**src/rtl/z_product_serializer_pkg.sv**
```systemverilog
// Shared types and constants for the product serializer: FSM state encoding,
// default widths/depths and small sizing helpers.
package z_product_serializer_pkg;

  localparam int Z_DATA_W = 32;
  localparam int Z_DEPTH  = 2;

  typedef enum logic [1:0] {
    IDLE    = 2'd0,
    SEND_LO = 2'd1,
    SEND_HI = 2'd2
  } state_t;

  // Pointer width is kept at least 1 so a single-entry FIFO still has a legal vector.
  function automatic int ptr_w(input int depth);
    return (depth > 1) ? $clog2(depth) : 1;
  endfunction

  function automatic int cnt_w(input int depth);
    return $clog2(depth + 1);
  endfunction

endpackage

```
**src/rtl/product_fifo.sv**
```systemverilog
// Small product FIFO: circular storage with modulo-DEPTH pointers, occupancy count,
// full/empty flags and a synchronous flush that discards everything held.
module product_fifo
  import z_product_serializer_pkg::*;
#(
  parameter int W     = 2 * Z_DATA_W,
  parameter int DEPTH = Z_DEPTH,
  localparam int PW   = ptr_w(DEPTH),
  localparam int CW   = cnt_w(DEPTH)
) (
  input  logic          clock,
  input  logic          clear_n,
  input  logic          push,
  input  logic          pop,
  input  logic          flush,
  input  logic [W-1:0]  wdata,
  output logic [W-1:0]  rdata,
  output logic [CW-1:0] count,
  output logic          full,
  output logic          empty
);

  localparam logic [PW-1:0] LAST     = PW'(DEPTH - 1);
  localparam logic [CW-1:0] FULL_CNT = CW'(DEPTH);

  logic [W-1:0]  mem [DEPTH];
  logic [PW-1:0] wr_ptr, rd_ptr;

  function automatic logic [PW-1:0] wrap_inc(input logic [PW-1:0] p);
    return (p == LAST) ? '0 : p + PW'(1);
  endfunction

  always_ff @(posedge clock or negedge clear_n) begin
    if (!clear_n) begin
      wr_ptr <= '0;
      rd_ptr <= '0;
      count  <= '0;
    end else if (flush) begin
      wr_ptr <= '0;
      rd_ptr <= '0;
      count  <= '0;
    end else begin
      if (push) wr_ptr <= wrap_inc(wr_ptr);
      if (pop)  rd_ptr <= wrap_inc(rd_ptr);
      case ({push, pop})
        2'b10:   count <= count + CW'(1);
        2'b01:   count <= count - CW'(1);
        default: ;
      endcase
    end
  end

  // Storage carries no reset; only entries below count are ever observed.
  always_ff @(posedge clock) begin
    if (push) mem[wr_ptr] <= wdata;
  end

  assign rdata = mem[rd_ptr];
  assign full  = (count == FULL_CNT);
  assign empty = (count == '0);

endmodule

```
**src/rtl/z_product_serializer.sv**
```systemverilog
// Serializes 2*DATA_W multiplier products onto a DATA_W bus as LO then HI words.
// Optional macro Z_OVF_FLAG_EN adds the ovf output (HI not a sign extension of LO).
module z_product_serializer
  import z_product_serializer_pkg::*;
#(
  parameter int DATA_W = Z_DATA_W,
  parameter int DEPTH  = Z_DEPTH
) (
  input  logic                clock,
  input  logic                clear_n,
  input  logic                p_valid,
  input  logic [2*DATA_W-1:0] p_data,
  output logic                p_ready,
  input  logic                flush,
  output logic                bus_valid,
  output logic [DATA_W-1:0]   bus_data,
  output logic                bus_hi,
  input  logic                bus_ready,
  output logic                busy
`ifdef Z_OVF_FLAG_EN
  ,
  output logic                ovf
`endif
);

  localparam int CW = cnt_w(DEPTH);

  state_t              state, state_nxt;
  logic [2*DATA_W-1:0] head;
  logic [CW-1:0]       count;
  logic                full, empty, push, pop;

  // p_ready comes from the registered count only, so a same-cycle pop never opens it.
  assign p_ready = !full;
  assign push    = p_valid && p_ready && !flush;
  assign pop     = bus_valid && bus_ready && (state == SEND_HI) && !flush;

  product_fifo #(.W(2 * DATA_W), .DEPTH(DEPTH)) u_fifo (
    .clock   (clock),
    .clear_n (clear_n),
    .push    (push),
    .pop     (pop),
    .flush   (flush),
    .wdata   (p_data),
    .rdata   (head),
    .count   (count),
    .full    (full),
    .empty   (empty)
  );

  always_ff @(posedge clock or negedge clear_n) begin
    if (!clear_n) state <= IDLE;
    else          state <= state_nxt;
  end

  always_comb begin
    state_nxt = state;
    bus_valid = 1'b0;
    bus_hi    = 1'b0;
    bus_data  = '0;
    case (state)
      IDLE: begin
        if (!empty) state_nxt = SEND_LO;
      end
      SEND_LO: begin
        bus_valid = 1'b1;
        bus_data  = head[DATA_W-1:0];
        if (bus_ready) state_nxt = SEND_HI;
      end
      SEND_HI: begin
        bus_valid = 1'b1;
        bus_hi    = 1'b1;
        bus_data  = head[2*DATA_W-1:DATA_W];
        // Stay busy without a bubble if anything remains once the head is popped.
        if (bus_ready) state_nxt = ((count > CW'(1)) || push) ? SEND_LO : IDLE;
      end
      default: state_nxt = IDLE;
    endcase
    if (flush) state_nxt = IDLE;
  end

  assign busy = !empty || (state != IDLE);

`ifdef Z_OVF_FLAG_EN
  assign ovf = bus_valid && (head[2*DATA_W-1:DATA_W] != {DATA_W{head[DATA_W-1]}});
`endif

endmodule

```
**config.mk**
```make
export PLATFORM = asap7
export DESIGN_NAME = z_product_serializer
export DESIGN_NICKNAME = d
export VERILOG_FILES = /design/src/rtl/z_product_serializer_pkg.sv /design/src/rtl/product_fifo.sv /design/src/rtl/z_product_serializer.sv
export SDC_FILE = /design/constraint.sdc
export NUM_CORES = 1
export LEC_CHECK = 0
export BUFFER_PORTS_ARGS = -buffer_cell BUFx2_ASAP7_75t_R
export CORE_MARGIN = 0.5
export CORE_UTILIZATION = 55
export CORNER = WC
export DETAILED_ROUTE_END_ITERATION = 7
export PLACE_DENSITY = 0.79
export RECOVER_POWER = 100
export SKIP_CTS_REPAIR_TIMING = 1
export SLEW_MARGIN = 10
export SYNTH_ARGS = -nofsm -noshare
export SYNTH_HDL_FRONTEND = slang
export SYNTH_SLANG_ARGS = --single-unit
```
**constraint.sdc**
```tcl
# times in ps, capacitances in fF
create_clock -name clock -period 865 [get_ports clock]
set_input_delay 173 -clock clock [delete_from_list [all_inputs] [get_ports clock]]
set_output_delay 173 -clock clock [all_outputs]
set_load 10 [all_outputs]
```
==> Yosys cells after proc, flatten, opt, wreduce, memory -nomap -nowiden <==
Memories as Yosys holds them, arrays and structs flattened.
Index checks and enable logic that the tools add are counted.
{ "word_totals": {"ff_bits": 6, "ramBits": 128, "inputBits": 69, "output_inout_bits": 36, "word_cells": 55, "mem_count": 1} }
{ "memory_table": {"columns": ["name", "depth", "width", "rd", "rd_ports_with_merged_regs", "wr", "line", "source"], "rows": [
  ["u_fifo.mem", 2, 64, 1, 0, 1, "product_fifo.sv:26", "logic [W-1:0] mem [DEPTH];"]
]} }
{ "classes": {"add_sub_neg": 4, "magnitude_cmp": 1, "n_eq_ne": 8, "n_mux": 19, "reduce_logical": 18} }
{ "op_table": {"columns": ["op", "n"], "rows": [
  ["$pmux W32 S2", 1],
  ["$mux W1", 11],
  ["$mux W2", 5],
  ["$ne A3 B3 Y1 const B", 3],
  ["$eq A2 B2 Y1 const B", 3],
  ["$pmux W2 S3", 1],
  ["$reduce_bool A2 Y1", 3],
  ["$logic_and A1 B1 Y1", 5],
  ["$eq A2 B1 Y1 const B", 2],
  ["$logic_not A2 Y1", 2],
  ["$pmux W2 S2", 1],
  ["$logic_not A1 Y1", 3],
  ["$reduce_and A3 Y1", 1],
  ["$reduce_bool A3 Y1", 1],
  ["$add A1 B1 Y1 const B", 2],
  ["$add A2 B1 Y2 const B", 1],
  ["$gt A2 B1 Y1 const B", 1],
  ["$logic_or A1 B1 Y1", 2],
  ["$reduce_or A2 Y1", 1],
  ["$sub A2 B1 Y2 const B", 1]
]} }

==> Longest topological paths before layout <==
Gate-level depths: netlist of run 1.
{ "logic_depth": {"ltp_word": 9, "mapped_depth": 6, "depth_no_buf": 4} }

==> Hierarchy <==
Synthesis of run 1 repeated with hierarchy kept, for this count alone.
{ "unflattened": {"cells_unflattened": 706, "hier_area_um2": 92.773} }
{ "by_module_without_submodules": {"columns": ["module", "instances", "cells_per_inst", "area_per_inst_um2", "seq_area_each_um2"], "rows": [
  ["product_fifo", 1, 645, 85.045, 38.841],
  ["z_product_serializer", 1, 61, 7.727, 0.758]
]} }

==> Least setup slack after synthesis of run 1 <==
Ideal clock, no wire load.
{ "synth_path": {"kind": "flip-flop to output port", "startpoint": "register state[1]", "endpoint": "output bus_data[10]", "t_arrival_ps": 383.8, "t_required_ps": 692.0, "path_slack_ps": 308.2, "path_stages_with_launch": 7, "cell_sequence": "DFFASRHQNx1 > BUFx3 > INVx1 > AND2x2 > BUFx2 > BUFx3 > AO21x1"} }
{ "synth_between": {"elab_chain_cells": 2, "word_cells_on_any_way": 3, "classes_between": "eq/ne: 2; mux: 1"} }
{ "synth_rtl": {"columns": ["element", "line", "source"], "rows": [
  ["start: declaration", "z_product_serializer.sv:28", "state_t state, state_nxt;"],
  ["start signal: assignment", "z_product_serializer.sv:53", "else state <= state_nxt;"],
  ["$eq A2 B2 Y1 or $eq A2 B1 Y1 (tied branches)", "z_product_serializer.sv:61", "case (state)"],
  ["$pmux W32 S2 (*)", "z_product_serializer.sv:61", null],
  ["end: declaration", "z_product_serializer.sv:16", "output logic [DATA_W-1:0] bus_data,"]
]} }
Mark *: on every way between the ends. The rest lies on a longest branch, timed or not.

==> Worst setup path in the final report of run 1 <==
{ "layout_path": {"startpoint": "register state[1]", "endpoint": "output bus_data[26]"} }
The elaborated chain is that of the path after synthesis.

==> results.md, run 1 <==
* Outcome: complete, but fails checks
* Failing checks: max-slew violations
* IO Port Bufs at roughly 100
* Largest net degree at the start of global routing at 95
* GR Overflow Total at 0
* I/O pin total at around 110
* Pwr/cell area at just over 5000 nW/um^2
* Non-filler instance count after layout at between 800 and 900
* Die area at roughly 200 um^2
* Design Power at roughly 520 uW
* Die height at ~14 um
* Hold Slack at about 47 ps
* Layout Skew at about 7.1 ps
* Layout Nets at around 860
* RR Endpoint: u_fifo.mem[1][25]
* Least-Margin Pin Slew at roughly 500 ps
* Clock Sinks at around 130
* Row count at 47
* N_diodes at 0
* H-tree levels at 4
* Final Hold Vio Count at 0
* Synth cell types at 27
* Area Growth Syn to Fin at 10.6%
* Crit-path max FO at 35
* WS Path Type: flop to output port
* Clock transition at the registers of the reported paths at 20 ps
* TritonCTS Buffers at 17
* Cell Area, Synth at a little over 90 um^2
* Insertion delay to the later sink of the worst-skew pair at about 120 ps
* Most common cell after layout, fill and taps aside: AO21x1
* Critical path arrival at about 580 ps
* CTS root buffer: BUFx4
* Gr usage total at 0.115
* Most frequent cells in the layout: 164 x AO21x1, 128 x DFFHQNx1, 113 x BUFx2, 72 x INVx1
* Share of cells above drive strength 1 at 0.276
* CP Capture Point: bus_data[26]
* R2r startpoint: u_fifo.count[0]
* Max Cap Viol at 0
* DR iter-0 viols at 205
* Yosys warns at 1
* Sequential area share after synthesis at 0.428
* Post-Route WL at ~1.8 mm
* R2r setup slk at approximately 250 ps
* Setup TNS at 0 ps
* Setup Viol. Count Final at 0
* Synth Area per Inst at roughly 0.13 um^2
* Vias per cell at roughly 7.4
* Tcrit/Tclk final at 0.873
* DR WL/cell at 1.99 um
* RSZ-0062 raised after global routing: false
* Crit path launch: state[1]
* Count of state elements after synthesis at 134
* CP Capture Type: output port
* Drt drc at 0
* Vias in the first global route at between 6k and 7k
* DRT antenna net count at 0
* CP Data Required Time at between 600 and 700 ps
* Routability-driven placement congestion ratio at 0.555
* First-pass GRT wire length at slightly below 3 mm
* Min cycle time layout at ~750 ps
* Depth of the worst register-to-register path at 5
* Total number of vias at between 6k and 7k
* Worst vdd ir at 1.54 mV
* Die X at 14.0 um
* Core ar. at approximately 160 um^2
* Initial DRT Pass Iterations at 4
* CTS tree: done
* Synth Instances at 720
* Post-DP HPWL at around 1.1 mm
* CTS max path bufs at 2
* Relative slew slack at -0.567
* Worst Hold Class: input pin to asynchronous set/reset pin
* Final core occ at 0.624
* Slew Viols, Final at 130
* Post-Place Cells at roughly 870
* Leak Pwr at roughly 1200 nW
* Peak Freq at 1.32 GHz
* Initial core utilization at 0.565
* Critical path launch point type: flop
-- metrics by stage --
step | setup slack, ps | instance area [um^2]
2_1_floorplan | 308 | 92.7
3_3_place_gp | 263 | 97.4
3_5_place_dp | 255 | 97.4
4_1_cts | 122 | 102
5_1_grt | 90.5 | 102
6_report | 110 | 102
-- critical path: stages, from the launching register on --
cell and delay [ps]:
DFFASRHQNx1 122, INVx1 38, AND2x2 92, OA211x2 100, AO21x1 36, BUFx2 55
-- per-layer routing --
metal | global-route usage | wire, um | part of all wire | vias up
M7 | 0 | 0 | 0 | -
M5 | 0.0379 | 69 | 0.039 | 0
M6 | 0 | 0 | 0 | 0
M1 | - | - | - | 2582
M3 | 0.231 | 887 | 0.49 | 380
M4 | 0.0329 | 152 | 0.085 | 78
M2 | 0.261 | 683 | 0.38 | 3607
-- cell families (layout without fill, tap and decap cells) --
group                     after synthesis  count (layout)  synth area share
buffers and inverters                 136             216             0.106
xor gates and xnor gates                3               3           0.00520
AOI/OAI and AO/OA                     297             297             0.318
and+or+nand+nor                       149             149             0.143
DFF                                   134             134             0.428
other                                   1               6          0.000473
-- flip-flops by register name (all words and copies together) (netlist names) --
signal	count
u_fifo.mem	128
u_fifo.rd_ptr	1
u_fifo.wr_ptr	1
u_fifo.count	2
state	2
-- how the worst min path moves through the flow --
stage	from	end	slack, ps	cells after the start
floorplan	u_fifo.mem[1][0]	u_fifo.mem[1][0]	94	2
global placement	u_fifo.mem[1][11]	u_fifo.mem[1][11]	96	2
detailed placement	u_fifo.mem[1][9]	u_fifo.mem[1][9]	96	2
CTS	clear_n	state[0]	43	1
global route	clear_n	state[0]	39	1
finish	clear_n	state[0]	47	1
-- synth_stat cells (all sizes together) --
master | number | area (um^2)
AO221 | 1 | 0.146
OR3 | 2 | 0.175
AND4 | 1 | 0.102
XNOR2 | 3 | 0.481
BUF | 62 | 6.50
AND2 | 6 | 0.583
TIEHI | 1 | 0.0437
AND3 | 68 | 5.95
OA21 | 33 | 3.37
AO21 | 164 | 14.3
NAND2 | 69 | 6.09
OA211 | 34 | 3.97
DFFHQN | 128 | 37.3
DFFASRHQN | 6 | 2.27
INV | 74 | 3.27
OR2 | 1 | 0.0875
AOI21 | 64 | 7.46
NOR2 | 1 | 0.0875
OR5 | 1 | 0.117
OAI21 | 1 | 0.117
-- final cells by class --
type,instances,area (um^2)
tap,94,2.74
clock buffer,30,5.02
sequential,134,39.6
fill,851,61.5
timing repair buffer,112,8.28
inverter,74,3.28
tie,6,0.262
multi-input combinational,449,43.1
-- where the power goes --
part	leakage (nW)	internal (mW)	switching [mW]	total, mW
Combinational	712	0.0662	0.0761	0.143
Clock	98.3	0.0889	0.0524	0.141
Sequential	395	0.217	0.0224	0.239
Total	1200	0.372	0.151	0.524
No activity file was read; power rests on OpenSTA's default activity.
==> run 2, diff against run 1 <==
--- a/config.mk
+++ b/config.mk
@@ -17,3 +17,5 @@
 export SYNTH_ARGS = -nofsm -noshare
 export SYNTH_HDL_FRONTEND = slang
+export SYNTH_HIERARCHICAL = 1
+export SYNTH_MINIMUM_KEEP_SIZE = 0
 export SYNTH_SLANG_ARGS = --single-unit
==> constraint.sdc (replaced) <==
# times in ps, capacitances in fF
create_clock -name clock -period 865 [get_ports clock]
set_input_delay 43.25 -clock clock [delete_from_list [all_inputs] [get_ports clock]]
set_output_delay 43.25 -clock clock [all_outputs]
set_load 10 [all_outputs]
==> run 2 against run 1 <==
The flow still finishes with violations (max-slew violations). Via count shrank 0.89%. Core utilization grew 6.1 points. Flip-flop and latch count is the same. Register-to-register slack lost 96 ps. Global-route usage shrank 1.6 points. Die area grew 0.27%. Synthesized cell count shrank 1.9%. First-iteration DRC count shrank 36%. Clock skew grew 0.53 ps. Combinational power is essentially flat. Fmax grew 5.5%. Non-clock buffer count grew 140. Critical endpoint is now u_fifo/mem[1][46]. Largest cell class unchanged. Highest routed layer unchanged.
==> results.md, run 2 <==
* Post-DP Area at 97.4 um^2 (about the same)
* WS Path Type: flop to flop
* Worst path most repeated cell: NOR2x1
* Vias in the first global route at 5,681 (-9.9%)
* Post-Route WL at 1.66 mm (-7.3%)
* Post-Place Cells at 867 (-0.23%)
* CP delay by family, top: simple AND/OR/NAND/NOR gates
* Depth of the worst register-to-register path at 8 (+3)
* Relative slew slack at -0.0848 (+0.482)
* Most crowded layer after global routing: M2
* Leak Pwr at 1300 nW (+8.3%)
* Synth top cells by count: 130 x NOR2x1, 128 x DFFHQNx1, 74 x AO21x1, 71 x INVx1, 66 x OA21x2
* Gr usage total at 0.0998 (-0.0155)
* Initial DRT Pass Iterations at 4 (unchanged)
* R2r startpoint: u_fifo/count[0]
* Gate power share at 0.277 (+0.004)
* Worst Hold Class: input pin to flop
* Crit-path max FO at 32 (-8.6%)
* Final Hold Vio Count at 0 (unchanged)
* Die area at 196 um^2 (+0.27%)
* Cell Area, Synth at 92.8 um^2 (+0.30%)
* CP Capture Type: flop
* Clock Sinks at 134 (unchanged)
* Critical path arrival at 827 ps (+245 ps)
* CTS root buffer: BUFx4
* Setup TNS at 0 ps (unchanged)
* Die X at 14.0 um (+0.14%)
* CP Capture Point: u_fifo/mem[1][46]
* Failing checks: max-slew violations
* Total number of vias at 6,588 (-0.89%)
* Largest reg by FF count: u_fifo/mem
* M2 usage at 0.221 (-0.0396)
* Stages on the worst setup path at 8 (+3)
* Design Area, Final at 112 um^2 (+9.8%)
* Min cycle time layout at 716 ps (-39.3 ps)
* Global routing usage on M4 at 0.0368 (+0.00389)
* RSZ-0062 raised after global routing: false
* Largest net degree at the start of global routing at 93 (-2.1%)
* Sequential group share of total power at 0.451 (-0.006)
* Die height at 14.0 um (+0.14%)
* Worst Min Path Start: p_data[40]
* Yosys top cell area share at 0.402 (-0.00120)
* Yosys warns at 33 (+32)
* Most common cell after layout, fill and taps aside: BUFx2
* Count leader, synth: NOR2x1
* Insertion delay to the later sink of the worst-skew pair at 122 ps (about the same)
* Routability-driven placement congestion ratio at 0.518 (-6.6%)
* Outcome: complete, but fails checks
* DR WL/cell at 1.60 um (-20%)
* Internal at 372 uW (about the same)
* Cell chain of the critical path: AND2x2 > INVx1 > AND3x1 > INVx3 > NOR2x1 > BUFx2 > NOR2x1 > AO21x2
* TritonCTS Buffers at 17 (unchanged)
* First-pass GRT wire length at 2.52 mm (-13%)
* Primary FF master, synth: DFFHQNx1
* Worst vdd ir at 1.57 mV (+2.2%)
* DRT antenna net count at 0 (unchanged)
* Layout Skew at 7.61 ps (+0.528 ps)
* Row count at 47 (unchanged)
* Crit path launch: u_fifo/count[0]
* Share of cells above drive strength 1 at 0.465 (+0.189)
* M3 Usage GRT at 0.195 (-0.0356)
* Initial core utilization at 0.566 (+0.00169)
* RR Endpoint: u_fifo/mem[1][46]
* Pwr/cell area at 4570 nW/um^2 (-11%)
* N_diodes at 0 (unchanged)
* Core ar. at 164 um^2 (unchanged)
* Slew Viols, Final at 26 (-80%)
* Area Growth Syn to Fin at 21.0%
* H-tree levels at 4 (unchanged)
* Clock Power Share at 0.272 (+0.002)
* Hold Slack at 7.67 ps (-39.6 ps)
* Peak Freq at 1.40 GHz (+5.5%)
* Design Power at 514 uW (-2.0%)
* Synth Instances at 706 (-1.9%)
* Sequential area share after synthesis at 0.427 (-0.00128)
* Crit-path slowest cell: BUFx2
* Synth Area per Inst at 0.131 um^2 (+2.3%)
* Sw Share at 0.273 (-0.0151)
* Max FFs per register at 128 (unchanged)
* Final core occ at 0.686 (+0.0612)
* Critical path buffers and inverters at 3 (+1)
* CTS max path bufs at 2 (unchanged)
* IO Port Bufs at 104 (unchanged)
* GR Overflow Total at 0 (unchanged)
* R2r setup slk at 149 ps (-96 ps)
* Drt drc at 0 (unchanged)
* CP Data Required Time at 977 ps (+285 ps)
* Tcrit/Tclk final at 0.827 (-0.0455)
* Least-Margin Pin Slew at 347 ps (-154 ps)
* CTS tree: done
* Max Cap Viol at 0 (unchanged)
* Layout Nets at 1,002 (+16%)
* Worst Slack Setup Final at 149 ps (+39.3 ps)
* Largest stage delay on the critical path at 167 ps (+45 ps)
* Synth cell types at 28 (+3.7%)
* Count of state elements after synthesis at 134 (unchanged)
* Yosys top cell by area: DFFHQNx1
* DR iter-0 viols at 131 (-36%)
* Setup Viol. Count Final at 0 (unchanged)
* Clock transition at the registers of the reported paths at 22 ps (about the same)
* DP Worst Slack at 276 ps (+21.0 ps)
* Most frequent cells in the layout: 258 x BUFx2, 131 x NOR2x1, 128 x DFFHQNx1, 74 x AO21x1, 72 x INVx1
* Critical path launch point type: flop
* Biggest regs: u_fifo/mem x128, state x2, u_fifo/count x2
* Leading post-synthesis cells by cell area: DFFHQNx1 40%, NOR2x1 12%, OA21x2 7.3%, AO21x1 7.0%, AO21x2 6.2%
* Async set-reset flop share out of synthesis at 0.0448 (unchanged)
* Vias per cell at 6.34 (-14%)
* I/O pin total at 105 (unchanged)
* FILL cells at 810 (-4.8%)
* Net Switching at 140 uW (-7.1%)
* Post-DP HPWL at 1.01 mm (-10%)
* Non-filler instance count after layout at 1,039 (+16%)
## run 2: cell type report
class | count | area (um^2) | area share
Inverter | 76 | 3.40 | 0.0303
Tie cell | 6 | 0.262 | 0.00234
Clock buffer | 30 | 4.88 | 0.0435
Multi-Input combinational cell | 446 | 42.8 | 0.382
Tap cell | 94 | 2.74 | 0.0244
Sequential cell | 134 | 39.6 | 0.353
Timing Repair Buffer | 252 | 18.5 | 0.165
Clock inverter | 1 | 0.0729 | 0.000649
## run 2: worst reg2reg max path: cells and delay by family, from the launching register on
kind | cells | stage delay, ps
AND/OR/NAND/NOR | 4 | 333
buffers and inverters | 3 | 215
flip-flops | 1 | 111
AO/OA/AOI/OAI | 1 | 47
## run 2: power groups by stage
stage | clock [mW] | combinational (mW) | sequential (mW)
after global routing | 0.146 | 0.149 | 0.234
after detailed placement | 0 | 0.133 | 0.236
final | 0.140 | 0.142 | 0.232
after global placement | 0 | 0.131 | 0.235
after CTS | 0.141 | 0.134 | 0.232
after floorplan | 0 | 0.122 | 0.233
## run 2: cells by family (layout without fill, tap and decap cells)
family | Yosys count | after routing | synth area share
AO/OA/AOI/OAI | 229 | 229 | 0.256
AND/OR/NAND/NOR | 214 | 214 | 0.204
buffers and inverters | 124 | 359 | 0.108
XOR/XNOR | 3 | 3 | 0.00519
other | 2 | 6 | 0.000943
flip-flops | 134 | 134 | 0.427
## run 2: metal layers
layer | vias up | wire (um)
M6 | 0 | 0
M4 | 70 | 120
M7 | - | 0
M3 | 281 | 843
M1 | 2725 | -
M2 | 3512 | 650
M5 | 0 | 48
## run 2: worst min path at each step
stage	end	cells after the start
floorplan	state[0]	0
global placement	u_fifo/count[1]	1
detailed placement	u_fifo/count[0]	1
CTS	u_fifo/count[1]	1
global route	u_fifo/mem[1][2]	4
finish	u_fifo/mem[0][40]	4
==> run 3, diff against run 2 <==
- CORE_UTILIZATION: 55 -> 52
- PLACE_DENSITY: 0.79 -> 0.78
- clock period: 865 -> 590 ps (I/O delays scaled with it)
==> run 3 against run 2 <==
The run ends with negative hold slack unresolved. Worst setup slack lost 130 ps. Non-clock buffer count grew 49. Via count grew 2.0%. Clock power grew 62%. Highest routed layer unchanged. Register-to-register slack lost 120 ps. Combinational power grew 59%. Critical endpoint is now bus_data[4]. Critical path depth shrank 3. Total power grew 54%. Core utilization shrank 2.0 points.
==> results.md, run 3 (synthesis gave the netlist of run 2 again) <==
* Leak Pwr at 1390 nW (+6.6%)
* Drt drc at 0 (unchanged)
* Largest net degree at the start of global routing at 59 (-37%)
* CTS tree: done
* Most frequent cells in the layout: 297 x BUFx2, 130 x NOR2x1, 128 x DFFHQNx1, 74 x AO21x1, 71 x INVx1
* Layout Skew at 8.35 ps (+0.738 ps)
* Critical path launch point type: flop
* Die height at 14.4 um (+2.6%)
* Share of cells above drive strength 1 at 0.496 (+0.0319)
* Slew Viols, Final at 0 (-100%)
* Largest stage delay on the critical path at 114 ps (-52 ps)
* Gr usage total at 0.0953 (-0.00445)
* Design Power at 793 uW (+54%)
* Relative slew slack at 0.343 (+0.428)
* CP Capture Point: bus_data[4]
* Critical path arrival at 540 ps (-287 ps)
* Net Switching at 216 uW (+54%)
* Final Hold Vio Count at 45 (+45)
* TritonCTS Buffers at 17 (unchanged)
* Post-Route WL at 1.74 mm (+4.5%)
* R2r setup slk at 28 ps (-121 ps)
* N_diodes at 0 (unchanged)
* CP Capture Type: output port
* Sw Share at 0.273 (about the same)
* Crit-path max FO at 58 (+81%)
* Failing checks: negative hold slack
* IO Port Bufs at 104 (unchanged)
* Die X at 14.4 um (+2.6%)
* Routability-driven placement congestion ratio at 0.554 (+7.0%)
* Area Growth Syn to Fin at 26.0%
* Clock Power Share at 0.286 (+0.014)
* Clock Sinks at 134 (unchanged)
* RSZ-0062 raised after global routing: false
* Crit-path slowest cell: DFFASRHQNx1
* R2r startpoint: u_fifo/count[1]
* Post-DP HPWL at 1.06 mm (+4.9%)
* CTS root buffer: BUFx4
* Setup Viol. Count Final at 0 (unchanged)
* Tcrit/Tclk final at 0.965
* FILL cells at 871 (+7.5%)
* DRT antenna net count at 0 (unchanged)
* Layout Nets at 1,051 (+4.9%)
* Post-DP Area at 98.4 um^2 (+0.99%)
* Row count at 49 (+4.3%)
* Pwr/cell area at 6780 nW/um^2 (+48%)
* DR WL/cell at 1.59 um (-0.65%)
* Non-filler instance count after layout at 1,093 (+5.2%)
* Depth of the worst register-to-register path at 9 (+1)
* Most common cell after layout, fill and taps aside: BUFx2
* Worst Min Path Start: p_data[31]
* Initial DRT Pass Iterations at 3 (-1)
* First-pass GRT wire length at 2.58 mm (+2.5%)
* CP Data Required Time at 561 ps (-416 ps)
* Core ar. at 176 um^2 (+7.3%)
* Setup TNS at 0 ps (unchanged)
* Max Cap Viol at 0 (unchanged)
* RR Endpoint: u_fifo/mem[1][43]
* Max FFs per register at 128 (unchanged)
* Worst Hold Class: input pin to flop
* Initial core utilization at 0.528 (-0.0386)
* Outcome: complete, but fails checks
* Total number of vias at 6,718 (+2.0%)
* H-tree levels at 4 (unchanged)
* Internal at 575 uW (+55%)
* Die area at 206 um^2 (+5.3%)
* Hold Slack at -57.2 ps (-64.8 ps)
* Peak Freq at 1.76 GHz
* Sequential group share of total power at 0.429 (-0.022)
* Design Area, Final at 117 um^2 (+4.1%)
* Least-Margin Pin Slew at 210 ps (-137 ps)
* I/O pin total at 105 (unchanged)
* Vias in the first global route at 5,973 (+5.1%)
* Vias per cell at 6.15 (-3.1%)
* WS Path Type: flop to output port
* Biggest regs: u_fifo/mem x128, state x2, u_fifo/count x2
* Crit path launch: u_fifo/rd_ptr
* Post-Place Cells at 878 (+1.3%)
* Clock transition at the registers of the reported paths at 21 ps (about the same)
* Min cycle time layout at around 570 ps
* DR iter-0 viols at 134 (+2.3%)
* Worst vdd ir at 2.28 mV (+45%)
* Cell chain of the critical path: BUFx5 > NAND2x1 > OA21x2 > AO22x1 > BUFx2
* Insertion delay to the later sink of the worst-skew pair at 123 ps (+2 ps)
* CTS max path bufs at 2 (unchanged)
* Largest reg by FF count: u_fifo/mem
* Gate power share at 0.285 (+0.008)
* GR Overflow Total at 0 (unchanged)
## run 3: worst min-delay path by stage
stage / to / slack, ps / cells past startpoint
2_1_floorplan: state[0] / 1 / 0
3_3_place_gp: state[1] / 29 / 1
3_5_place_dp: state[1] / 29 / 1
4_1_cts: u_fifo/count[0] / -101 / 1
5_1_grt: u_fifo/mem[0][59] / -63 / 2
6_report: u_fifo/mem[0][31] / -57 / 2
## run 3: layout make-up
type | instances | area, um^2 | area share
Multi-Input combinational cell | 446 | 42.9 | 0.367
Sequential cell | 134 | 39.6 | 0.339
Timing Repair Buffer | 301 | 22.3 | 0.190
Clock buffer | 28 | 5.29 | 0.0453
Inverter | 76 | 3.41 | 0.0292
Tap cell | 98 | 2.86 | 0.0244
Clock inverter | 4 | 0.292 | 0.00249
Tie cell | 6 | 0.262 | 0.00224
## run 3: layer usage
| metal | vias to the layer above | GRT usage | part of all wire | routed length, um |
|---|---|---|---|---|
| M1 | 2824 | - | - | - |
| M2 | 3501 | 0.209 | 0.39 | 670 |
| M3 | 325 | 0.186 | 0.52 | 898 |
| M4 | 68 | 0.0368 | 0.072 | 125 |
| M5 | 0 | 0.0347 | 0.025 | 43 |
| M6 | 0 | 0 | 0 | 0 |
| M7 | - | 0 | 0 | 0 |
## run 3: per-stage QoR
step / hold WS (ps) / util / setup slack [ps]
global route: -62.8 / 0.665 / 4.16
detailed placement: 29.0 / 0.560 / 76.0
floorplan: 1.25 / - / 84.0
finish: -57.2 / 0.665 / 20.9
global placement: 28.7 / 0.560 / 96.2
CTS: -101 / 0.592 / 29.9
## run 3: worst max-delay path, delay by kind of cell, from the launching register on
| family | cells | cell delay (ps) |
|---|---|---|
| AOI/OAI and AO/OA | 2 | 75 |
| buffers and inverters | 2 | 150 |
| DFF | 1 | 114 |
| and+or+nand+nor | 1 | 48 |
## run 3: power groups by stage
stage / Clock, mW / Combinational, mW / Sequential [mW]
2_1_floorplan: 0 / 0.178 / 0.341
3_5_place_dp: 0 / 0.197 / 0.346
5_1_grt: 0.236 / 0.237 / 0.343
4_1_cts: 0.229 / 0.198 / 0.340
6_report: 0.227 / 0.226 / 0.340
3_3_place_gp: 0 / 0.192 / 0.344
